===== src/rtl/seq_det_scan_ctrl.sv =====
// Scan controller for a serial "1011" detector: clears the detector, shifts each word in
// MSB-first, and returns a saturating per-word hit count over valid/ready handshakes.
module seq_det_scan_ctrl #(
  parameter int WORD_W  = 8,
  parameter int CNT_W   = 4,
  parameter int DET_LAT = 1
) (
  input  logic              clock,
  input  logic              reset,
  input  logic [WORD_W-1:0] word_in,
  input  logic              word_valid,
  output logic              word_ready,
  output logic [CNT_W-1:0]  result_count,
  output logic              result_valid,
  input  logic              result_ready,
  output logic              det_resetn,
  output logic              det_data,
  input  logic              det_hit,
  output logic              busy
);
  localparam int               IDX_MAX    = (WORD_W > DET_LAT) ? WORD_W : DET_LAT;
  localparam int               IDX_W      = $clog2(IDX_MAX + 1);
  localparam logic [IDX_W-1:0] LAST_BIT   = IDX_W'(WORD_W - 1);
  localparam logic [IDX_W-1:0] LAST_DRAIN = IDX_W'(DET_LAT - 1);
  localparam logic [CNT_W-1:0] CNT_MAX    = '1;

  typedef enum logic [2:0] {IDLE, CLEAR, SHIFT, DRAIN, REPORT} state_e;

  state_e              state_q;
  logic [WORD_W-1:0]   sr_q;
  logic [IDX_W-1:0]    idx_q;
  logic [CNT_W-1:0]    cnt_q;
  logic [DET_LAT-1:0]  win_q;
  logic [DET_LAT:0]    win_d;
  logic                in_window;
  logic                word_ready_q;
  logic                result_valid_q;
  logic                det_resetn_q;
  logic                det_data_q;
  logic                busy_q;

  // The SHIFT-active flag, delayed by the detector latency, marks cycles whose hits belong to this word.
  assign win_d     = {win_q, state_q == SHIFT};
  assign in_window = win_q[DET_LAT-1];

  always_ff @(posedge clock) begin
    if (reset) begin
      state_q        <= IDLE;
      sr_q           <= '0;
      idx_q          <= '0;
      cnt_q          <= '0;
      win_q          <= '0;
      word_ready_q   <= 1'b1;
      result_valid_q <= 1'b0;
      det_resetn_q   <= 1'b1;
      det_data_q     <= 1'b0;
      busy_q         <= 1'b0;
    end else begin
      win_q <= win_d[DET_LAT-1:0];
      // NOTE: the count update sits before the case so the clear on accept in IDLE wins (last <= takes effect).
      if (in_window && det_hit && (cnt_q != CNT_MAX)) cnt_q <= cnt_q + 1'b1;

      case (state_q)
        IDLE: begin
          if (word_valid) begin
            sr_q         <= word_in;
            cnt_q        <= '0;
            state_q      <= CLEAR;
            word_ready_q <= 1'b0;
            busy_q       <= 1'b1;
            det_resetn_q <= 1'b0;
          end
        end
        CLEAR: begin
          det_resetn_q <= 1'b1;
          idx_q        <= '0;
          det_data_q   <= sr_q[WORD_W-1];
          sr_q         <= sr_q << 1;
          state_q      <= SHIFT;
        end
        SHIFT: begin
          if (idx_q == LAST_BIT) begin
            det_data_q <= 1'b0;
            idx_q      <= '0;
            state_q    <= DRAIN;
          end else begin
            det_data_q <= sr_q[WORD_W-1];
            sr_q       <= sr_q << 1;
            idx_q      <= idx_q + 1'b1;
          end
        end
        DRAIN: begin
          if (idx_q == LAST_DRAIN) begin
            result_valid_q <= 1'b1;
            state_q        <= REPORT;
          end else begin
            idx_q <= idx_q + 1'b1;
          end
        end
        REPORT: begin
          if (result_ready) begin
            result_valid_q <= 1'b0;
            word_ready_q   <= 1'b1;
            busy_q         <= 1'b0;
            state_q        <= IDLE;
          end
        end
        default: state_q <= IDLE;
      endcase
    end
  end

  assign word_ready   = word_ready_q;
  assign result_count = cnt_q;
  assign result_valid = result_valid_q;
  assign det_resetn   = det_resetn_q;
  assign det_data     = det_data_q;
  assign busy         = busy_q;

endmodule


===== config.mk =====
export PLATFORM = asap7
export DESIGN_NAME = seq_det_scan_ctrl
export DESIGN_NICKNAME = d
export VERILOG_FILES = /design/src/rtl/seq_det_scan_ctrl.sv
export SDC_FILE = /design/constraint.sdc
export NUM_CORES = 1
export LEC_CHECK = 0
export ABC_AREA = 1
export BUFFER_PORTS_ARGS = -buffer_cell BUFx2_ASAP7_75t_R
export CORE_ASPECT_RATIO = 0.75
export CORE_MARGIN = 1
export CORE_UTILIZATION = 36
export CORNER = TC
export CTS_BUF_LIST = BUFx8_ASAP7_75t_R
export CTS_CLUSTER_DIAMETER = 25
export DETAILED_ROUTE_END_ITERATION = 16
export HOLD_SLACK_MARGIN = 6.0
export PLACE_DENSITY_LB_ADDON = 0.25
export SYNTH_ARGS = -nofsm -noshare
export SYNTH_HDL_FRONTEND = slang
export SYNTH_SLANG_ARGS = --single-unit

===== constraint.sdc =====
# times in ps, capacitances in fF
create_clock -name clock -period 410 [get_ports clock]
set_clock_uncertainty 10 [all_clocks]
set_input_delay 20.5 -clock clock [delete_from_list [all_inputs] [get_ports clock]]
set_output_delay 20.5 -clock clock [all_outputs]
set_load 2 [all_outputs]

Word level (Yosys, flattened, before mapping)
Cells that the tools add are included.
W data, S select, Z words.
{ "word_totals": {"inputBits": 13, "output_inout_bits": 9, "register_bits": 25} }
{ "op_classes": {"addsub": 2, "reduce_logical": 16, "eq_ne": 12, "n_mux": 25} }
{ "ops": {"columns": ["operator", "count"], "rows": [
  ["$pmux W8 S3", 1],
  ["$mux W4", 5],
  ["$mux W8", 2],
  ["$pmux W3 S5", 1],
  ["$mux W3", 4],
  ["$pmux W4 S3", 1],
  ["$ne A2 B2 Y1 const B", 5],
  ["$pmux W1 S2", 5],
  ["$reduce_and A3 Y1", 3],
  ["$add A4 B1 Y4 const B", 2],
  ["$reduce_bool A2 Y1", 4],
  ["$eq A3 B2 Y1 const B", 2],
  ["$mux W1", 6],
  ["$reduce_bool A3 Y1", 2],
  ["$eq A4 B3 Y1 const B", 1],
  ["$logic_not A4 Y1", 1],
  ["$ne A4 B4 Y1 const B", 1],
  ["$reduce_and A2 Y1", 2],
  ["$reduce_and A4 Y1", 1],
  ["$eq A3 B1 Y1 const B", 1],
  ["$eq A3 B3 Y1 const B", 1],
  ["$logic_not A3 Y1", 1],
  ["$logic_and A1 B1 Y1", 2],
  ["$ne A2 B1 Y1 const B", 1]
]} }

Logic depth before layout (Yosys ltp)
Gate-level depths: netlist of run 1.
{ "logic_depth": {"ltp_word": 5, "depth_mapped": 8, "depth_no_buf": 7} }

Worst setup path after synthesis of run 1
No wires, ideal clock.
{ "synth_timing": {"path_type": "register to register", "startpoint": "reg state_q[1]", "endpoint": "reg sr_q[1]", "n_path_buf": 0, "setup_slack_ps": 172.8, "stages_incl_launch_ff": 7, "required_time_ps": 378.5, "period_less_slack_ps": 237.2, "arrival_time_ps": 205.7, "path_cell_list": "DFFHQNx1 -> INVx2 -> AND3x1 -> OAI21x1 -> NAND2x2 -> OAI21x1 -> AOI21x1"} }
{ "synth_between": {"elab_chain_cells": 3, "word_cells_on_any_way": 8, "classes_between": "4 x eq/ne; 1 x mux; 3 x reduce/logical"} }
{ "synth_rtl": {"columns": ["item", "line", "source"], "rows": [
  ["start, declared", "29", "state_e state_q;"],
  ["start signal, assigned", "48", "state_q <= IDLE;"],
  ["start signal, assigned", "68", "state_q <= CLEAR;"],
  ["start signal, assigned", "79", "state_q <= SHIFT;"],
  ["$eq A3 B2 Y1, or another cell as far along", "63", "case (state_q)"],
  ["$ne A2 B2 Y1 (no line) or $reduce_bool A3 Y1 (tied branches)", null, null],
  ["$reduce_and A3 Y1 (no line)", null, null],
  ["end signal, assigned", "66", "sr_q <= word_in;"],
  ["end signal, assigned", "78", "sr_q <= sr_q << 1;"],
  ["end signal, assigned", "88", "sr_q <= sr_q << 1;"],
  ["end, declared", "30", "logic [WORD_W-1:0] sr_q;"]
]} }
Parallel ways exist; a longest one is shown, timed or not.
A chain may end at the register's enable or synchronous reset.

Worst setup path in the final report of run 1
{ "layout_timing": {"startpoint": "reg state_q[2]", "endpoint": "reg sr_q[5]"} }
The elaborated chain is that of the path after synthesis.

==> results of run 1 <==
-- kinds of logic (layout without fill, tap and decap cells) --
logic type,Yosys count,count (layout),share of synthesized area (%)
AO/OA/AOI/OAI,41,41,22.9
buffers and inverters,29,60,8.13
flip-flops,25,25,35.3
AND/OR/NAND/NOR,70,70,33.6
-- per-layer routing --
| layer | vias up | part of all wire, % | wire (µm) | track usage [%] |
|---|---|---|---|---|
| M3 | 54 | 42 | 145 | 8.26 |
| M1 | 597 | - | - | - |
| M5 | 0 | 4.1 | 14 | 1.44 |
| M7 | - | 0 | 0 | 0 |
| M4 | 17 | 6.7 | 23 | 2.16 |
| M2 | 741 | 46 | 159 | 12.2 |
| M6 | 0 | 0 | 0 | 0 |
-- worst paths after layout --
check        startpoint       end  slack, ps  depth (start not counted)
max          state_q[2]   sr_q[5]        152                          5
min          word_in[0]   sr_q[0]          7                          4
max reg2reg  state_q[2]   sr_q[5]        152                          5
min reg2reg    idx_q[2]  idx_q[2]         49                          1
-- critical path: stages (launching register included) --
cell and delay (ps):
DFFHQNx1 82, AND2x4 38, NAND2x2 28, NOR2x2 33, OR3x1 37, AOI21x1 12
-- registers in the layout (all words and copies together) (netlist names) --
signal,flops
busy,1
det_data,1
det_resetn,1
idx_q,4
in_window,1
result_count,4
result_valid,1
sr_q,8
state_q,3
word_ready,1
-- power by group through the flow --
stage | registers, mW | logic, mW | clock network, mW
finish | 0.106 | 0.118 | 0.0478
global route | 0.107 | 0.124 | 0.0503
CTS | 0.107 | 0.118 | 0.0486
detailed placement | 0.109 | 0.116 | 0
global placement | 0.109 | 0.115 | 0
floorplan | 0.107 | 0.110 | 0
-- through the flow --
| stage | instances | power [mW] | setup slack [ps] | hold WS [ps] |
|---|---|---|---|---|
| 2_1_floorplan | 165 | 0.218 | 173 | 14.5 |
| 3_3_place_gp | 228 | 0.224 | 157 | 35.7 |
| 3_5_place_dp | 228 | 0.225 | 155 | 35.9 |
| 4_1_cts | 242 | 0.273 | 153 | 6.55 |
| 5_1_grt | 242 | 0.281 | 143 | 8.01 |
| 6_report | 242 | 0.272 | 152 | 7.46 |
-- synthesized netlist by cell type --
| master | count | area (µm²) |
|---|---|---|
| DFFHQNx1 | 25 | 7.29 |
| INVx1 | 23 | 1.01 |
| NOR2x1 | 23 | 2.01 |
| AOI21x1 | 16 | 1.87 |
| OAI21x1 | 13 | 1.52 |
| AND3x1 | 12 | 1.05 |
| NAND2x1 | 12 | 1.05 |
| OR3x1 | 8 | 0.700 |
| AO21x1 | 5 | 0.437 |
| NAND2x2 | 4 | 0.583 |
| OA21x2 | 4 | 0.408 |
| AND2x4 | 3 | 0.437 |
| NOR3x1 | 3 | 0.481 |
| AND2x2 | 2 | 0.175 |
| BUFx2 | 2 | 0.146 |
| INVx2 | 2 | 0.117 |
| NOR2x2 | 2 | 0.292 |
| AO221x1 | 1 | 0.146 |
| AOI221x1 | 1 | 0.204 |
| AOI22x1 | 1 | 0.146 |
| BUFx12f | 1 | 0.262 |
| BUFx6f | 1 | 0.146 |
| NAND3x1 | 1 | 0.160 |
-- cells in the final DEF, fill, tap and decap left out --
cell      Yosys  routed
AND2x2        2       2
AND2x4        3       3
AND3x1       12      12
AO21x1        5       5
AO221x1       1       1
AOI21x1      16      16
AOI221x1      1       1
AOI22x1       1       1
BUFx2         2      31
BUFx8         0       3
DFFHQNx1     25      25
INVx1        23      24
INVx2         2       2
NAND2x1      12      12
NAND2x2       4       4
NAND3x1       1       1
NOR2x1       23      23
NOR2x2        2       2
NOR3x1        3       3
OA21x2        4       4
OAI21x1      13      13
OR3x1         8       8
-- layout make-up --
class	instances	area share (%)
Multi-Input combinational cell	111	48.1
Sequential cell	25	30.1
Timing Repair Buffer	31	9.32
Tap cell	46	5.53
Inverter	25	4.63
Clock buffer	3	2.16
Clock inverter	1	0.180
-- timing repair --
action | in CTS | in global routing
resized for setup | 0 | 0
endpoints found under the hold margin | 9 | 0
hold buffers | 10 | 0
==> impl_metrics.env, run 1 <==
export IMPL_status="finished, final reports clean"
export IMPL_vias=1409
export IMPL_peakVddDrop_mv=3.41
export IMPL_drt_pass1_iter_count=3
export IMPL_fin_crit_sh_pct=63.0
export IMPL_routed_via_density=5.82
export IMPL_setup_viol=0
export IMPL_end_kind="register"
export IMPL_multi_input_area_um2=11.7
export IMPL_cts_root_buf="BUFx8"
export IMPL_synth_cell_types=23
export IMPL_cp_required_ps=431
export IMPL_drive_above_1_share_pct=26.0
export IMPL_htree_levels=1
export IMPL_finalInstanceArea_um2=24.2
export IMPL_fmax_mhz=3870
export IMPL_row_count=23
export IMPL_netlist_instances=165
export IMPL_clkLatencyLatePin_ps=46
export IMPL_core_area_um2=54.0
export IMPL_final_hold_violation_count=0
export IMPL_grt_pass1_wl_um=592
export IMPL_criticalPathCategory="register to register"
export IMPL_slew_headroom_pct=66.2
export IMPL_cts_setup_buffers=0
export IMPL_slew_viol_final=0
export IMPL_power_density_nw_per_um2=11200
export IMPL_hp_class="input port to register"
export IMPL_diodes=0
export IMPL_dp_hpwl_um=269
export IMPL_tns_ps=0
export IMPL_internal_power_uw=165
export IMPL_die_area_um2=91.9
export IMPL_p_seq_share_pct=39.1
export IMPL_overflow=0
export IMPL_cts_buffers_inserted=3
export IMPL_drt_wl_total_um=343
export IMPL_io_buffer_count=21
export IMPL_drv_cap=0
export IMPL_worstSetupStartpointType="register"
export IMPL_io_pins=22
export IMPL_arrival_ps=279
export IMPL_worst_setup_hold_path_clk_slew_ps=17
export IMPL_p_sw_share_pct=39.4
export IMPL_final_nets=210
export IMPL_cts_tree="built"
export IMPL_ys_warn_count=1
export IMPL_place_area_um2=22.9
export IMPL_clock_sinks=25
export IMPL_initial_core_util_pct=38.2
export IMPL_seq_area_um2=7.29
export IMPL_grt_usage_pct=4.87
export IMPL_combPwrFrac_pct=43.3
export IMPL_clock_path_buffers=2
export IMPL_syn_nets=178
export IMPL_n_fill_cell=276
export IMPL_wl_per_cell_um=1.42
export IMPL_drc=0
export IMPL_power_switching_uw=107
export IMPL_grt_max_degree=19
export IMPL_ys_seq_area_share_pct=35.3
export IMPL_finalWeightedCongestion=0.501
export IMPL_final_util_pct=44.9
export IMPL_rsz0062_at_grt="no"
export IMPL_tightest_slew_ps=108
export IMPL_fp_dieH_um=8.56
export IMPL_drtAntennaViolNets=0
export IMPL_die_width_um=10.7
export IMPL_synth_seq_cells=25
export IMPL_netlist_area_um2=20.6
export IMPL_cp_max_fo=10
export IMPL_clkPwrFrac_pct=17.6
export IMPL_postSynthAreaPerCell_um2=0.125
export IMPL_p_leak_nw=19.5
export IMPL_syn2layout_area_growth_pct=17.5
export IMPL_grt_pass1_vias=1361
export IMPL_fin_crit_ps=258
export IMPL_drt_iter0_markers=13
Note: power is estimated with default switching activity, not from simulation.
==> inputs of run 2 (changes only) <==
==> constraint.sdc (replaced) <==
# times in ps, capacitances in fF
create_clock -name clock -period 230 [get_ports clock]
set_clock_uncertainty 10 [all_clocks]
set_input_delay 11.5 -clock clock [delete_from_list [all_inputs] [get_ports clock]]
set_output_delay 11.5 -clock clock [all_outputs]
set_load 2 [all_outputs]
==> run 2 against run 1 <==
- count of clock-buffer cells in the layout unchanged
- wire length rose by 13%
- cell area increased by 11%
- sequential cell count did not move
- utilization grew 5.0 points
- worst setup slack worse by 150 ps
- non-clock buffer count up 28
- via count rose by 9.2%
- largest power group unchanged
- combinational power grew 120%
- final cell count up 12%
- worst hold slack is essentially flat
==> impl_metrics.env, run 2 (synthesis results as in run 1) <==
export IMPL_cts_root_buf="BUFx8"
export IMPL_n_fill_cell=281
export IMPL_whs_ps=7.47
export IMPL_dp_hpwl_um=297
export IMPL_fmax_mhz=4370
export IMPL_grt_pass1_vias=1453
export IMPL_drc=0
export IMPL_setup_slack_ps=1.02
export IMPL_startpoint="state_q[0]"
export IMPL_final_nets=238
export IMPL_io_buffer_count=21
export IMPL_setup_viol=0
export IMPL_io_pins=22
export IMPL_htree_levels=1
export IMPL_p_leak_nw=24.1
export IMPL_clock_sinks=25
export IMPL_fp_dieH_um=8.56
export IMPL_cts_buffers_inserted=3
export IMPL_finalWeightedCongestion=0.516
export IMPL_clkLatencyLatePin_ps=46
export IMPL_drt_iter0_markers=31
export IMPL_r2r_slack_ps=1
export IMPL_final_cell_mix="BUFx2, DFFHQNx1, INVx1, NOR2x1, BUFx3"
export IMPL_r2r_end="idx_q[1]"
export IMPL_slew_viol_final=0
export IMPL_vias=1539
export IMPL_criticalPathCategory="register to register"
export IMPL_routed_via_density=5.70
export IMPL_hp_class="input port to register"
export IMPL_drv_cap=0
export IMPL_clock_path_buffers=2
export IMPL_drtAntennaViolNets=0
export IMPL_wl_per_cell_um=1.43
export IMPL_crit_path_end="idx_q[1]"
export IMPL_layout_commonest_cell="BUFx2"
export IMPL_worst_setup_hold_path_clk_slew_ps=17
export IMPL_grt_max_degree=14
export IMPL_die_area_um2=91.9
export IMPL_rsz0062_at_grt="yes"
export IMPL_fin_crit_ps=229
export IMPL_initial_core_util_pct=38.2
export IMPL_cp_required_ps=263
export IMPL_grt_usage_pct=5.45
export IMPL_row_count=23
export IMPL_slew_headroom_pct=79.9
export IMPL_drt_pass1_iter_count=3
export IMPL_largest_reg_flops=8
export IMPL_core_area_um2=54.0
export IMPL_die_width_um=10.7
export IMPL_worstSetupStartpointType="register"
export IMPL_fin_crit_sh_pct=99.6
export IMPL_cts_tree="built"
export IMPL_tns_ps=0
export IMPL_peakVddDrop_mv=6.88
export IMPL_arrival_ps=262
export IMPL_pre_cts_ws_ps=-9.33
export IMPL_status="finished, final reports clean"
export IMPL_p_total_uw=534
export IMPL_tightest_slew_ps=64.2
export IMPL_grt_pass1_wl_um=640
export IMPL_power_density_nw_per_um2=19800
export IMPL_cp_max_fo=7
export IMPL_regMostFlops="sr_q"
export IMPL_diodes=0
export IMPL_rr_worst_depth=5
export IMPL_final_hold_violation_count=0
export IMPL_end_kind="register"
export IMPL_drive_above_1_share_pct=36.6
export IMPL_r2r_start="state_q[0]"
export IMPL_syn2layout_area_growth_pct=30.7
export IMPL_drt_wl_total_um=386
export IMPL_overflow=0
-- run 2: repair_timing --
item                                    in CTS  in global routing
endpoints found under the hold margin       16                  0
hold buffers                                15                  0
resized for setup                            3                  1
pin swaps                                    1                  2
setup buffers                                0                  4
endpoints found under the setup margin       8                 16
cloned                                       0                  0
-- run 2: layer usage --
metal | wire length [µm] | part of all wire [%] | global-route usage, % | vias to the layer above
M7 | 0 | 0 | 0 | -
M6 | 0 | 0 | 0 | 0
M3 | 165 | 43 | 9.36 | 57
M4 | 25 | 6.5 | 2.02 | 17
M5 | 16 | 4.1 | 1.98 | 0
M2 | 179 | 46 | 13.5 | 812
M1 | - | - | - | 653
-- run 2: through the flow --
step / utilization (%) / instance area, µm² / std cells
3_5_place_dp: 45.8 / 24.7 / 247
4_1_cts: 49.1 / 26.5 / 266
3_3_place_gp: 45.8 / 24.7 / 247
2_1_floorplan: - / 20.6 / 165
6_report: 50.0 / 27.0 / 270
5_1_grt: 50.0 / 27.0 / 270
-- run 2: report_power, final --
part           leakage, nW  switching (mW)  total, mW  internal, mW
registers             5.61          0.0175      0.188         0.170
logic                 17.8           0.143      0.260         0.117
clock network        0.742          0.0407     0.0862        0.0455
-- run 2: worst max-delay path, cell delays in order, from the launching register on --
cell	delay (ps)
DFFHQNx1	70
NAND2x1	47
NAND2x1	19
AOI21x1	36
NOR2x1	17
OA21x2	25
-- run 2: layout make-up --
| type | instances | area [µm²] | area share, % |
|---|---|---|---|
| Clock buffer | 3 | 0.525 | 1.95 |
| Inverter | 25 | 1.14 | 4.22 |
| Multi-Input combinational cell | 111 | 11.8 | 43.8 |
| Timing Repair Buffer | 59 | 4.81 | 17.8 |
| Tap cell | 46 | 1.34 | 4.97 |
| Clock inverter | 1 | 0.0437 | 0.162 |
| Sequential cell | 25 | 7.30 | 27.1 |
-- run 2: how the worst min path moves through the flow --
stage	endpoint	cells past startpoint	startpoint	slack (ps)
after global placement	result_valid	2	result_ready	26
final	result_valid	4	result_ready	7
after floorplan	result_valid	1	result_ready	5
after CTS	result_valid	4	result_ready	7
after detailed placement	result_valid	2	result_ready	26
after global routing	det_resetn	3	word_valid	9
==> inputs of run 3 (changes only) <==
--- a/config.mk
+++ b/config.mk
@@ -5,7 +5,6 @@
 export SDC_FILE = /design/constraint.sdc
 export NUM_CORES = 1
 export LEC_CHECK = 0
-export ABC_AREA = 1
 export BUFFER_PORTS_ARGS = -buffer_cell BUFx2_ASAP7_75t_R
 export CORE_ASPECT_RATIO = 0.75
 export CORE_MARGIN = 1
@@ -14,8 +13,9 @@
 export CTS_BUF_LIST = BUFx8_ASAP7_75t_R
 export CTS_CLUSTER_DIAMETER = 25
 export DETAILED_ROUTE_END_ITERATION = 16
-export HOLD_SLACK_MARGIN = 6.0
+export HOLD_SLACK_MARGIN = 3.0
 export PLACE_DENSITY_LB_ADDON = 0.25
+export SETUP_SLACK_MARGIN = 20.0
 export SYNTH_ARGS = -nofsm -noshare
 export SYNTH_HDL_FRONTEND = slang
 export SYNTH_SLANG_ARGS = --single-unit
==> run 3 against run 2 <==
- die area decreased by 0.34%
- highest routed layer unchanged
- utilization up 0.30 points
- the flow now finishes with violations (negative setup slack)
- non-clock buffer count rose by 4
- sequential cell count unchanged
- first-iteration DRC count shrank 19%
- area after synthesis shrank 0.43%
- cell area up 0.59%
- sequential power down 6%
- global-route usage is 0.44 points higher
- wire length up 4.4%
==> impl_metrics.env, run 3 <==
export IMPL_fin_crit_sh_pct=101
export IMPL_final_nets=232
export IMPL_htree_levels=1
export IMPL_hold_depth=3
export IMPL_drive_above_1_share_pct=49.1
export IMPL_initial_core_util_pct=38.0
export IMPL_drc=0
export IMPL_drt_iter0_markers=25
export IMPL_drt_pass1_iter_count=3
export IMPL_ys_warn_count=1
export IMPL_row_count=23
export IMPL_criticalPathCategory="register to register"
export IMPL_top_layer="M5"
export IMPL_synth_flop_cell="DFFHQNx1"
export IMPL_io_buffer_count=21
export IMPL_netlist_area_um2=20.5
export IMPL_p_total_uw=482
export IMPL_overflow=0
export IMPL_clock_path_buffers=2
export IMPL_netlist_instances=160
export IMPL_cp_required_ps=264
export IMPL_clock_sinks=25
export IMPL_drv_cap=0
export IMPL_syn2layout_area_growth_pct=32.1
export IMPL_drt_wl_total_um=403
export IMPL_postSynthAreaPerCell_um2=0.128
export IMPL_setup_viol=3
export IMPL_rr_worst_depth=5
export IMPL_route_m3_wl_um=195
export IMPL_regMostFlops="sr_q"
export IMPL_drtAntennaViolNets=0
export IMPL_finalWeightedCongestion=0.513
export IMPL_n_fill_cell=273
export IMPL_final_hold_violation_count=0
export IMPL_clkLatencyLatePin_ps=46
export IMPL_slew_headroom_pct=83.3
export IMPL_routed_via_density=6.00
export IMPL_netlist_area_leader_share_pct=35.5
export IMPL_slowest_delay_ps=66
export IMPL_worst_setup_hold_path_clk_slew_ps=18
export IMPL_violations="negative setup slack"
export IMPL_io_pins=22
export IMPL_ys_seq_area_share_pct=35.5
export IMPL_worstSetupStartpointType="register"
export IMPL_fmax_mhz=4290
export IMPL_grt_max_degree=15
export IMPL_status="finished, violations left"
export IMPL_vias=1584
export IMPL_cts_root_buf="BUFx8"
export IMPL_tns_ps=-6.27
export IMPL_r2r_end="state_q[0]"
export IMPL_syn_nets=173
export IMPL_cts_tree="built"
export IMPL_r2r_start="state_q[0]"
export IMPL_min_to="sr_q[4]"
export IMPL_wl_m2_um=164
export IMPL_hold_start="word_in[4]"
export IMPL_grt_pass1_vias=1621
export IMPL_setup_slack_ps=-3.26
export IMPL_synth_top_area_cell="DFFHQNx1"
export IMPL_arrival_ps=267
export IMPL_p_leak_nw=25.6
export IMPL_synth_most_common_cell="INVx1"
export IMPL_cp_common_cell="BUFx3"
export IMPL_placed_cells=243
export IMPL_dp_hpwl_um=301
export IMPL_end_kind="register"
export IMPL_crit_chain="BUFx3 > BUFx3 > OR4x2 > OA21x2 > AO33x2"
export IMPL_crit_slowest_cell="DFFHQNx1"
export IMPL_die_width_um=10.7
export IMPL_largest_reg_flops=8
export IMPL_grt_pass1_wl_um=676
export IMPL_grt_usage_pct=5.88
export IMPL_cts_buffers_inserted=3
export IMPL_power_density_nw_per_um2=17800
export IMPL_diodes=0
export IMPL_pre_cts_ws_ps=-5.26
export IMPL_cp_max_fo=4
export IMPL_slew_viol_final=0
export IMPL_core_area_um2=54.0
export IMPL_fp_dieH_um=8.54
export IMPL_yosys_top_cells_count="INVx1, DFFHQNx1, AND3x1, AO21x1, OA211x2"
export IMPL_whs_ps=4.57
export IMPL_startpoint="state_q[0]"
export IMPL_rsz0062_at_grt="yes"
export IMPL_synth_area_leaders="DFFHQNx1, AO211x2, AND3x1"
export IMPL_fin_crit_ps=233
export IMPL_peakVddDrop_mv=6.33
export IMPL_synth_seq_cells=25
export IMPL_wl_per_cell_um=1.53
export IMPL_hp_class="input port to register"
export IMPL_final_cell_mix="BUFx3, BUFx2, INVx1, DFFHQNx1"
export IMPL_r2r_slack_ps=-3
export IMPL_wl_m4_um=29
export IMPL_die_area_um2=91.6
export IMPL_tightest_slew_ps=53.3
export IMPL_fin_cells=264
export IMPL_synth_cell_types=29
export IMPL_async_reset_ff_share_pct=0
export IMPL_layout_commonest_cell="BUFx3"
==> run 3: cell count changes after synthesis, moves of 4 or more <==
cell,change
AO211x2,+8
INVx1,+4
NAND2x1,-6
AOI211x1,+4
AOI21x1,-10
OAI21x1,-12
NAND2x2,-4
OA211x2,+10
NOR2x1,-18
AO21x1,+9
==> run 3: cells by family after synthesis <==
| group | Yosys count | share of synthesized area, % |
|---|---|---|
| DFF | 25 | 35.5 |
| AOI/OAI and AO/OA | 49 | 31.3 |
| buffers and inverters | 38 | 11.0 |
| and+or+nand+nor | 47 | 21.4 |
| xor gates and xnor gates | 1 | 0.781 |
==> run 3: routing by layer <==
| metal | global-route usage, % | up-vias |
|---|---|---|
| M6 | 0 | 0 |
| M4 | 2.38 | 17 |
| M5 | 1.52 | 0 |
| M2 | 12.7 | 830 |
| M7 | 0 | - |
| M3 | 11.9 | 66 |
| M1 | - | 671 |
==> run 3: cell type report <==
class	instances	area, µm²	share of cell area (%)
multi-input cells	98	11.2	41.4
flip-flops and latches	25	7.30	26.9
repair buffers	63	5.42	20.0
well taps	46	1.34	4.94
inverters	28	1.25	4.62
clock buffers	3	0.525	1.93
clock inverters	1	0.0583	0.215
==> run 3: report_power, final <==
| part | leakage (nW) | switching [mW] | internal [mW] | total (mW) |
|---|---|---|---|---|
| registers | 5.63 | 0.0111 | 0.165 | 0.176 |
| logic | 19.2 | 0.0976 | 0.121 | 0.218 |
| clock network | 0.767 | 0.0419 | 0.0458 | 0.0877 |
| total | 25.6 | 0.151 | 0.331 | 0.482 |
==> run 3: per-stage QoR <==
| stage | instance area [µm²] | utilization (%) |
|---|---|---|
| 2_1_floorplan | 20.7 | - |
| 3_3_place_gp | 25.0 | 46.2 |
| 3_5_place_dp | 25.0 | 46.2 |
| 4_1_cts | 26.9 | 49.8 |
| 5_1_grt | 27.1 | 50.3 |
| 6_report | 27.1 | 50.3 |
==> run 3: worst max-delay path by stage <==
stage	cells past startpoint	to	slack, ps
final	5	state_q[0]	-3
after global routing	6	idx_q[2]	-7
after CTS	5	state_q[0]	-1
after detailed placement	4	idx_q[2]	-5
after global placement	5	sr_q[2]	-3
after floorplan	4	idx_q[2]	-4
==> run 3: repair_timing <==
item | 4_1_cts | 5_1_grt
hold endpoints to repair | 10 | 0
cloned | 1 | 0
setup endpoints to repair | 22 | 23
resized for setup | 2 | 2
pin swaps | 9 | 13
hold buffers | 7 | 0
setup buffers | 7 | 2
==> run 3: worst max-delay path: cells and delay by family, from the launching register on <==
kind | cells | cell delay [ps]
and+or+nand+nor | 1 | 44
DFF | 1 | 66
buffers and inverters | 2 | 52
AOI/OAI and AO/OA | 2 | 57
